`config.mk`:
```
export PLATFORM = asap7
export DESIGN_NAME = rst_stream_encrypt
export DESIGN_NICKNAME = d
export VERILOG_FILES = /design/src/rtl/rst_stream_encrypt.sv
export SDC_FILE = /design/constraint.sdc
export NUM_CORES = 1
export LEC_CHECK = 0
export ABC_CLOCK_PERIOD_IN_PS = 2950
export BUFFER_PORTS_ARGS = -buffer_cell BUFx2_ASAP7_75t_R
export CORE_MARGIN = 2
export CORE_UTILIZATION = 45
export CORNER = BC
export DETAILED_ROUTE_END_ITERATION = 10
export PLACE_DENSITY = 0.67
export SETUP_SLACK_MARGIN = 50.0
export SLEW_MARGIN = 25
export SYNTH_ARGS = -nofsm -noshare
export SYNTH_HDL_FRONTEND = slang
export SYNTH_SLANG_ARGS = --single-unit
```
`constraint.sdc`:
```
# times in ps, capacitances in fF
create_clock -name clk -period 2950 [get_ports clk]
set_input_delay 295 -clock clk [delete_from_list [all_inputs] [get_ports clk]]
set_output_delay 295 -clock clk [all_outputs]
set_load 1 [all_outputs]
```
`src/rtl/rst_stream_encrypt.sv`:
```
// rtl/rst_stream_encrypt.sv - streaming substitution-table encryptor
// Captures a 7x7 table, then maps each plaintext char to a row/column header pair.
module rst_stream_encrypt (
    input  logic                 clk,
    input  logic                 rst,
    input  logic [6:0][6:0][7:0] sub_char,
    input  logic                 table_err,
    input  logic                 table_load,
    output logic                 table_ready,
    input  logic                 pt_valid,
    input  logic [7:0]           pt_char,
    output logic                 pt_ready,
    output logic                 ct_valid,
    output logic [7:0]           ct_char,
    input  logic                 ct_ready,
    output logic                 err_invalid_pt
);

    typedef enum logic [1:0] {IDLE, SCAN, EMIT_ROW, EMIT_COL} state_t;

    state_t               state;
    state_t               state_next;
    logic [6:0][6:0][7:0] tbl;
    logic [7:0]           ch;
    logic [7:0]           folded;
    logic [2:0]           r;
    logic [2:0]           k;
    logic [2:0]           l;
    logic                 hit;
    logic [2:0]           hit_col;
    logic                 accept;

    always_comb begin
        folded = pt_char;
        if (pt_char >= 8'h41 && pt_char <= 8'h5A)
            folded = pt_char + 8'h20;
    end

    // Walk columns high to low so the lowest matching column wins.
    always_comb begin
        hit     = 1'b0;
        hit_col = 3'd1;
        for (int j = 6; j >= 1; j--) begin
            if (tbl[r][j[2:0]] == ch) begin
                hit     = 1'b1;
                hit_col = j[2:0];
            end
        end
    end

    assign accept = (state == IDLE) && pt_valid && pt_ready;

    always_ff @(posedge clk or posedge rst) begin
        if (rst)
            state <= IDLE;
        else
            state <= state_next;
    end

    always_comb begin
        state_next = state;
        case (state)
            IDLE:     if (accept) state_next = SCAN;
            SCAN:     if (hit) state_next = EMIT_ROW;
                      else if (r == 3'd6) state_next = IDLE;
            EMIT_ROW: if (ct_ready) state_next = EMIT_COL;
            EMIT_COL: if (ct_ready) state_next = IDLE;
            default:  state_next = IDLE;
        endcase
    end

    always_comb begin
        pt_ready = 1'b0;
        ct_valid = 1'b0;
        ct_char  = 8'h00;
        case (state)
            IDLE:     pt_ready = table_ready && !table_load;
            EMIT_ROW: begin
                ct_valid = 1'b1;
                ct_char  = tbl[k][0];
            end
            EMIT_COL: begin
                ct_valid = 1'b1;
                ct_char  = tbl[0][l];
            end
            default:  ;
        endcase
    end

    always_ff @(posedge clk or posedge rst) begin
        if (rst) begin
            tbl            <= '0;
            table_ready    <= 1'b0;
            ch             <= 8'h00;
            r              <= 3'd1;
            k              <= 3'd1;
            l              <= 3'd1;
            err_invalid_pt <= 1'b0;
        end else begin
            err_invalid_pt <= (state == SCAN) && !hit && (r == 3'd6);
            if (state == IDLE && table_load) begin
                tbl         <= table_err ? '0 : sub_char;
                table_ready <= !table_err;
            end
            if (accept) begin
                ch <= folded;
                r  <= 3'd1;
            end else if (state == SCAN && !hit && r != 3'd6) begin
                r <= r + 3'd1;
            end
            if (state == SCAN && hit) begin
                k <= r;
                l <= hit_col;
            end
        end
    end

endmodule
```
# Word-level counts from Yosys, hierarchy flattened
# Cells that the tools add are included.
# op_classes
add_sub_neg	2
mul	0
eq_ne	15
n_reduce_logical	16
div_mod_pow	0
order_cmp	5
muxes	31
n_bitwise	0
shift	0
# op_table
op	n
two-way mux 392 bit	1
binary-select mux 56 bit (select 3 bit)	2
two-way mux 56 bit	1
equality test 8 bit	6
binary-select mux 8 bit (select 3 bit)	1
two-way mux 3 bit	8
two-way mux 8 bit	3
case mux 8 bit (2 select lines)	1
less-than comparator 3 x 4 -> 1 bit, second input constant	3
two-way mux 2 bit	5
logical AND 1 bit	9
adder 8 x 6 -> 8 bit, second input constant	1
>= comparator 8 x 7 -> 1 bit, second input constant	1
less-or-equal comparator 8 x 7 -> 1 bit, second input constant	1
two-way mux 1 bit	8
case mux 2 bit (4 select lines)	1
inequality test 2 bit, second input constant	3
inequality test 3 bit, second input constant	2
equality test 2 bit, second input constant	2
AND reduction 4 bit	1
adder 3 x 1 -> 3 bit, second input constant	1
equality test 3 bit, second input constant	1
logical NOT 1 bit	3
equality test 2 x 1 -> 1 bit, second input constant	1
3 further kinds	3
# word_totals
regBits	413
word_cells	125
inputBits	406
ram_bits	0
out_inout_bits	12
n_memories	0
latchBits	0
mem_bits_ro	0

# Longest topological paths before layout
# Gate-level depths: netlist (run 1).
# logic_depth
depth_word	14
mapped_depth	14
ltp_nobuf	9

# Least setup slack after synthesis (run 1)
# No wires, ideal clock.
# synth_path
kind	input port to output port
startpoint	input table_load
endpoint	output pt_ready
slack_ps	2313.6
n_path_buf	1
t_required_ps	2655.0
t_arrival_ps	341.4
cell_stages	3
path_cell_list	INVx1 -> AND4x1 -> BUFx2
# synth_via
elab_chain_cells	3
# synth_rtl
item	line_no	text
from (decl)	8	input logic table_load,
logical NOT 1 bit	77	IDLE: pt_ready = table_ready && !table_load;
logical AND 1 bit	77	
two-way mux 1 bit	76	case (state)
to (decl)	12	output logic pt_ready,
# Every way passes these cells.

# Final worst setup path (run 1)
# Same ends and word-level chain as after synthesis.

==> results of run 1 <==
==> layout make-up <==
type	instances	area [sq um]	area share, %
Sequential cell	413	157	39.7
Tap cell	253	7.38	1.87
Timing Repair Buffer	444	35.2	8.92
Multi-Input combinational cell	1535	149	37.8
Inverter	415	18.2	4.63
Tie cell	413	18.1	4.58
Clock inverter	9	1.11	0.281
Clock buffer	34	8.62	2.19
==> report_power, final <==
part | total [mW] | leakage, nW | internal (mW) | switching [mW]
sequential | 0.431 | 45.0 | 0.355 | 0.0759
clock | 0.163 | 9.19 | 0.0840 | 0.0788
combinational | 0.662 | 134 | 0.320 | 0.342
total | 1.26 | 188 | 0.759 | 0.497
==> sequential cells by signal, summed over array words and instances, names as in the netlist <==
signal,cells
ch,8
err_invalid_pt,1
k,3
l,3
r,3
state,2
table_ready,1
tbl,392
==> stage by stage <==
stage | setup slack [ps] | power [mW] | cell area, sq um | hold WS (ps)
floorplan | 1589 | 1.00 | 358 | 46.1
global placement | 2274 | 1.08 | 382 | 47.3
detailed placement | 2274 | 1.09 | 382 | 47.3
CTS | 2274 | 1.25 | 392 | 47.7
global route | 2272 | 1.29 | 394 | 48.2
finish | 2275 | 1.26 | 394 | 47.6
==> cells in the final DEF (no fill, tap or decap), types with 6 or more instances in the layout <==
cell and n:
AOI21x1 14, NAND2x1 114, OAI21x1 29, BUFx3 10, AND3x1 420, INVx1 411, AOI211x1 32, BUFx2 422
AO221x1 11, AND2x2 84, BUFx8 6, TIEHIx1 413, AO33x2 8, AOI22x1 13, OA211x2 116, BUFx6f 9
OR3x1 66, DFFASRHQNx1 413, OA21x2 29, XNOR2x2 9, AO22x1 33, BUFx16f 29, AO21x1 499, AO211x2 8
OR2x2 12
==> critical path, cell delays in order <==
cell	delay, ps
BUFx2	13
INVx1	9
AND4x1	41
BUFx2	22
==> cell families after synthesis <==
kind of cell	synth area share, %
compound gates	24.1
xor+xnor	0.613
buf+inv	10.2
flops	46.0
other cells	0.0129
simple gates	19.0
==> final timing paths <==
path | from | to | slack, ps | depth (start not counted)
setup reg to reg | r[1] | k[0] | 2403 | 11
setup / recovery | table_load | pt_ready | 2275 | 4
hold / removal | tbl[340] | tbl[340] | 48 | 2
hold reg to reg | tbl[340] | tbl[340] | 48 | 2
max in group asynchronous | rst | tbl[200] | 2526 | 3
min in group asynchronous | rst | tbl[345] | 240 | 2
==> metal layers <==
layer,share of wire [%],vias to the layer above,wire length (um)
M1,-,9624,-
M6,0,0,0
M2,35,15100,3520
M7,0,-,0
M4,14,330,1450
M3,46,2298,4630
M5,5.6,2,567
==> results.tsv, run 1 <==
stage	metric	value	unit
placed_design	dp_cells	3465	
timing	setup_violations	0	
detailed_routing	num_vias	27300	
hold_path	hp-class	flip-flop to flip-flop	
critical_path	cp.required	2655	ps
detailed_routing	drtIter0Drc	1042	
clock_tree	cts_setup_buffers	0	
global_routing	grt_pass1_vias	24100	
clock_tree	cts_buffers	24	
finish	instances_no_fill	3516	
run	cap_violations	0	
clock_tree	cts_buffer_depth	3	
die	die_x	31.5	um
timing	fin_skew	11.2	ps
critical_path	cp-end-kind	output port	
global_routing	grt-ovfl-total	0	
clock_tree	clk_latency	78	ps
timing	max_clock_freq	1.48	GHz
global_routing	gr-usage-m3	22.2	%
clock_tree	ctsHoldBuffers	0	
yosys	synth_area	340	sq um
timing	drv_slew	0	
timing	post-route-period-util	22.9	%
yosys	syn_avg_cell_area	0.132	sq um
yosys	async_reset_ff_share	100	%
die	start_util	45.5	%
critical_path	path_class	primary input to output port	
timing	finalSetupTns	0	ps
timing	worst_pin_slew	251	ps
finish	antenna_cells	0	
timing	relSlewSlack	21.6	%
clock_tree	post_cts_resize_count	0	
clock_tree	cts.sinks	413	
run_status	status	completed	
global_routing	grt_pass1_wl	14800	um
die	core.rowCount	101	
timing	period_minus_slack	675	ps
critical_path	start_kind	primary input	
detailed_routing	routedWlPerCell	2.89	um
detailed_routing	ant_nets	0	
yosys	synth_largest_area_cell	DFFASRHQNx1	
detailed_routing	drc	0	
clock_tree	cts.clk_slew.worst_paths	13	ps
yosys	yosys_register_bits	413	
die	dieHeight	31.5	um
global_routing	grt.m2_usage	27.4	%
clock_tree	h-tree-depth	1	
timing	rsz0062_at_grt	no	
yosys	synthCells	2584	
die	coreArea	748	sq um
critical_path	crit_fanout	7	
global_routing	m4_usage	4.58	%
global_routing	grt_max_degree	159	
global_routing	top_usage_layer	M2	
finish	utilization	52.7	%
detailed_routing	drt_wl_total	10200	um
finish	area_growth	15.8	%
yosys	yosysWarnings	1	
clock_tree	cts-root-buf	BUFx8	
detailed_routing	dr.pass1.iters	4	
pwr	p_leak	188	nW
critical_path	crit_arrival	380	ps
finish	nNetsFinal	3652	
clock_tree	cts_tree	built	
timing	final_hold_viol_count	0	
yosys	synth_top_area_share	46.0	%
placed_design	gp_congestion	0.609	
die	ioPinCount	418	
global_routing	grtUsageTotal	11.7	%
pwr	power_density	3190	nW/um^2
pwr	ir_drop	0.00129	V
yosys	yosys-top-cells-area	DFFASRHQNx1 (46%), AO21x1 (13%), AND3x1 (11%)	
yosys	netlist_top_cells_count	AO21x1 (499), AND3x1 (421), DFFASRHQNx1 (413), INVx1 (413), BUFx2 (202)	
placed_design	portBuffers	417	
detailed_routing	vias_per_cell	7.77	
yosys	yosysMostFrequentCell	AO21x1	
yosys	yosysSeqAreaShare	46.0	%
yosys	synthFlopType	DFFASRHQNx1	
placed_design	dpl.hpwl	7240	um
yosys	synth_cell_types	37	
finish	fillers	3964	
finish	layout-drive-gt1-share	23.5	%
die	dieArea	992	sq um
Note: power is estimated with default switching activity, not from simulation.
==> run 2: changes to the inputs <==
--- a/config.mk
+++ b/config.mk
@@ -5,7 +5,8 @@
 export SDC_FILE = /design/constraint.sdc
 export NUM_CORES = 1
 export LEC_CHECK = 0
-export ABC_CLOCK_PERIOD_IN_PS = 2950
+export ABC_AREA = 1
+export ABC_CLOCK_PERIOD_IN_PS = 660
 export BUFFER_PORTS_ARGS = -buffer_cell BUFx2_ASAP7_75t_R
 export CORE_MARGIN = 2
 export CORE_UTILIZATION = 45
==> constraint.sdc (replaced) <==
# times in ps, capacitances in fF
create_clock -name clk -period 660 [get_ports clk]
set_input_delay 66 -clock clk [delete_from_list [all_inputs] [get_ports clk]]
set_output_delay 66 -clock clk [all_outputs]
set_load 1 [all_outputs]
==> run 2 against run 1 <==
- non-clock buffer count rose by 317
- register-to-register slack got worse by 2300 ps
- utilization rose by 3.3 points
- critical endpoint is now ct_char[1]
- total power rose to 4.4 times the previous value
- first-iteration DRC count fell by 35%
- via count fell by 0.56%
- worst setup slack got worse by 2100 ps
- design area rose by 6.1%
- clock skew fell by 1.9 ps
==> results.tsv, run 2 <==
stage	metric	value	unit	change
detailed_routing	vias_per_cell	7.45		-4.2%
die	die_x	31.4	um	-0.17%
finish	layout-drive-gt1-share	27.0	%	+3.5 points
critical_path	cp.required	594	ps	-2061 ps
detailed_routing	drt_wl_total	10700	um	+5.8%
timing	final_hold_viol_count	0		unchanged
detailed_routing	num_vias	27200		-0.56%
timing	fin_skew	9.39	ps	-1.86 ps
placed_design	gp_congestion	0.614		+0.82%
timing	finalSetupTns	0	ps	unchanged
yosys	synth_cell_types	36		-2.7%
critical_path	rrSetupSlack	148	ps	-2254 ps
die	core.rowCount	101		unchanged
yosys	synthCells	2352		-9.0%
finish	nNetsFinal	3789		+3.8%
finish	antenna_cells	0		unchanged
global_routing	grt_pass1_wl	15300	um	+3.6%
yosys	async_reset_ff_share	100	%	unchanged
pwr	p_leak	181	nW	-3.7%
timing	fin_hold_ws	3.93	ps	-43.7 ps
critical_path	start_kind	flip-flop		
clock_tree	cts.clk_slew.worst_paths	18	ps	+4 ps
clock_tree	cts_tree	built		
clock_tree	h-tree-depth	1		unchanged
critical_path	cp-end-kind	output port		
critical_path	crit_fanout	29		+22
timing	relSlewSlack	23.4	%	+1.9 points
clock_tree	cts_buffers	23		-4.2%
die	dieHeight	31.4	um	-0.17%
finish	layout_commonest_cell	BUFx2		
die	ioPinCount	418		unchanged
finish	largest-register	tbl		
finish	largest_reg_flops	392		unchanged
yosys	synth_area	339	sq um	-0.40%
yosys	netlist_top_cells_count	INVx1 (459), DFFASRHQNx1 (413), AO22x1 (393)		
finish	area_growth	23.4	%	
yosys	syn_avg_cell_area	0.144	sq um	+9.4%
critical_path	crit_arrival	449	ps	+69 ps
clock_tree	cts_buffer_depth	3		unchanged
finish	largestRegisters	tbl x392, ch x8		
run	cap_violations	0		unchanged
critical_path	cp_slowest_cell	INVx1		
global_routing	grt_max_degree	175		+10%
critical_path	crit_chain	INVx1, NOR2x1, AO21x1, AO21x1, AO32x1, BUFx2		
yosys	yosysMostFrequentCell	INVx1		
yosys	synth_largest_area_cell	DFFASRHQNx1		
yosys	yosys-top-cells-area	DFFASRHQNx1 (46%), AO22x1 (15%), NAND2x1 (6.2%)		
clock_tree	cts-root-buf	BUFx8		
timing	rsz0062_at_grt	no		
detailed_routing	routedWlPerCell	2.94	um	+1.9%
die	coreArea	747	sq um	-0.20%
finish	final_cell_mix	BUFx2 (739), INVx1 (458), DFFASRHQNx1 (413), TIEHIx1 (413), AO22x1 (393)		
critical_path	path_class	flip-flop to output port		
detailed_routing	ant_nets	0		unchanged
placed_design	dp_cells	3287		-5.1%
yosys	yosys_register_bits	413		unchanged
critical_path	cpMostUsedCell	AO21x1		
timing	period_minus_slack	515	ps	
finish	instances_no_fill	3650		+3.8%
die	dieArea	989	sq um	-0.35%
yosys	synth_top_area_share	46.2	%	+0.18 points
hold_path	hp-class	primary input to flip-flop		
critical_path	critPathMaxStageDelay	110	ps	+69 ps
finish	utilization	56.0	%	+3.3 points
global_routing	grtUsageTotal	12.5	%	+0.73 points
timing	setup_violations	0		unchanged
global_routing	grt_pass1_vias	24100		-0.046%
clock_tree	cts.sinks	413		unchanged
timing	drv_slew	0		unchanged
timing	worst_pin_slew	245	ps	-5.95 ps
placed_design	dpl.hpwl	8010	um	+11%
detailed_routing	drc	0		unchanged
yosys	yosysSeqAreaShare	46.2	%	+0.18 points
pwr	power_density	13100	nW/um^2	+310%
pwr	ir_drop	0.00534	V	+320%
yosys	synthFlopType	DFFASRHQNx1		
finish	fillers	3911		-1.3%
detailed_routing	dr.pass1.iters	4		unchanged
timing	post-route-period-util	78.1	%	
placed_design	portBuffers	417		unchanged
timing	max_clock_freq	1.94	GHz	
die	start_util	45.4	%	-0.092 points
yosys	yosysWarnings	1		unchanged
run_status	status	completed		
detailed_routing	drtIter0Drc	678		-35%
clock_tree	post_cts_resize_count	0		unchanged
clock_tree	clk_latency	78	ps	about the same
global_routing	grt-ovfl-total	0		unchanged
## run 2: changes by cell type after synthesis, sizes merged, moves of 56 or more
cell	delta
AND3	-407
AO21	-404
AO22	+360
AOI21	+58
NAND2	+130
NOR2	+162
OA211	-115
OAI21	+56
OR3	-67
## run 2: layer usage
metal | wire length [um] | vias to the layer above | global-route usage, %
M7 | 0 | - | 0
M6 | 2 | 0 | 0
M5 | 574 | 8 | 4.04
M4 | 1350 | 331 | 4.30
M3 | 5080 | 2151 | 24.5
M2 | 3740 | 15300 | 28.4
M1 | - | 9427 | -
## run 2: layout make-up
cell class / instances / area [sq um] / area share (%)
inverters: 464 / 20.6 / 4.92
clock inverters: 8 / 1.06 / 0.255
multi-input cells: 1307 / 149 / 35.6
well taps: 253 / 7.38 / 1.76
repair buffers: 761 / 57.5 / 13.8
clock buffers: 31 / 8.21 / 1.96
flip-flops and latches: 413 / 157 / 37.4
tie cells: 413 / 18.1 / 4.32
## run 2: critical path: cells and delay by family (launching register included)
family / cells / cell delay [ps]
compound gates: 3 / 71
buf+inv: 2 / 125
flops: 1 / 109
simple gates: 1 / 51
## run 2: what timing repair did
action | CTS | global route
hold endpoints to repair | 307 | 18
hold buffers | 301 | 18
setup buffers | 0 | 0
## run 2: worst paths after layout
kind,startpoint,endpoint,cells past startpoint
min in group asynchronous,rst,tbl[267],3
hold / removal,sub_char[95],tbl[95],2
max in group asynchronous,rst,k[0],5
setup reg to reg,r[0],l[0],15
hold reg to reg,tbl[225],tbl[225],2
setup / recovery,l[0],ct_char[1],6
## run 2: power by group
group	switching, mW	internal (mW)	total [mW]
Clock	0.350	0.360	0.710
Combinational	1.64	1.23	2.87
Sequential	0.381	1.53	1.92
## run 2: metrics by stage
| stage | cell area [sq um] | setup WS, ps | power (mW) |
|---|---|---|---|
| finish | 418 | 145 | 5.50 |
| global route | 418 | 134 | 5.65 |
| CTS | 415 | 155 | 5.45 |
| detailed placement | 384 | 186 | 4.70 |
| floorplan | 357 | 55.3 | 4.30 |
| global placement | 384 | 190 | 4.68 |
## run 2: cells by family (layout without fill, tap and decap cells)
kind of cell	after synthesis	count (layout)	share of synthesized area (%)
DFF	413	413	46.2
buffers and inverters	631	1264	9.92
xor gates and xnor gates	36	36	1.70
AOI/OAI and AO/OA	768	768	28.0
other	1	413	0.0129
and+or+nand+nor	503	503	14.1
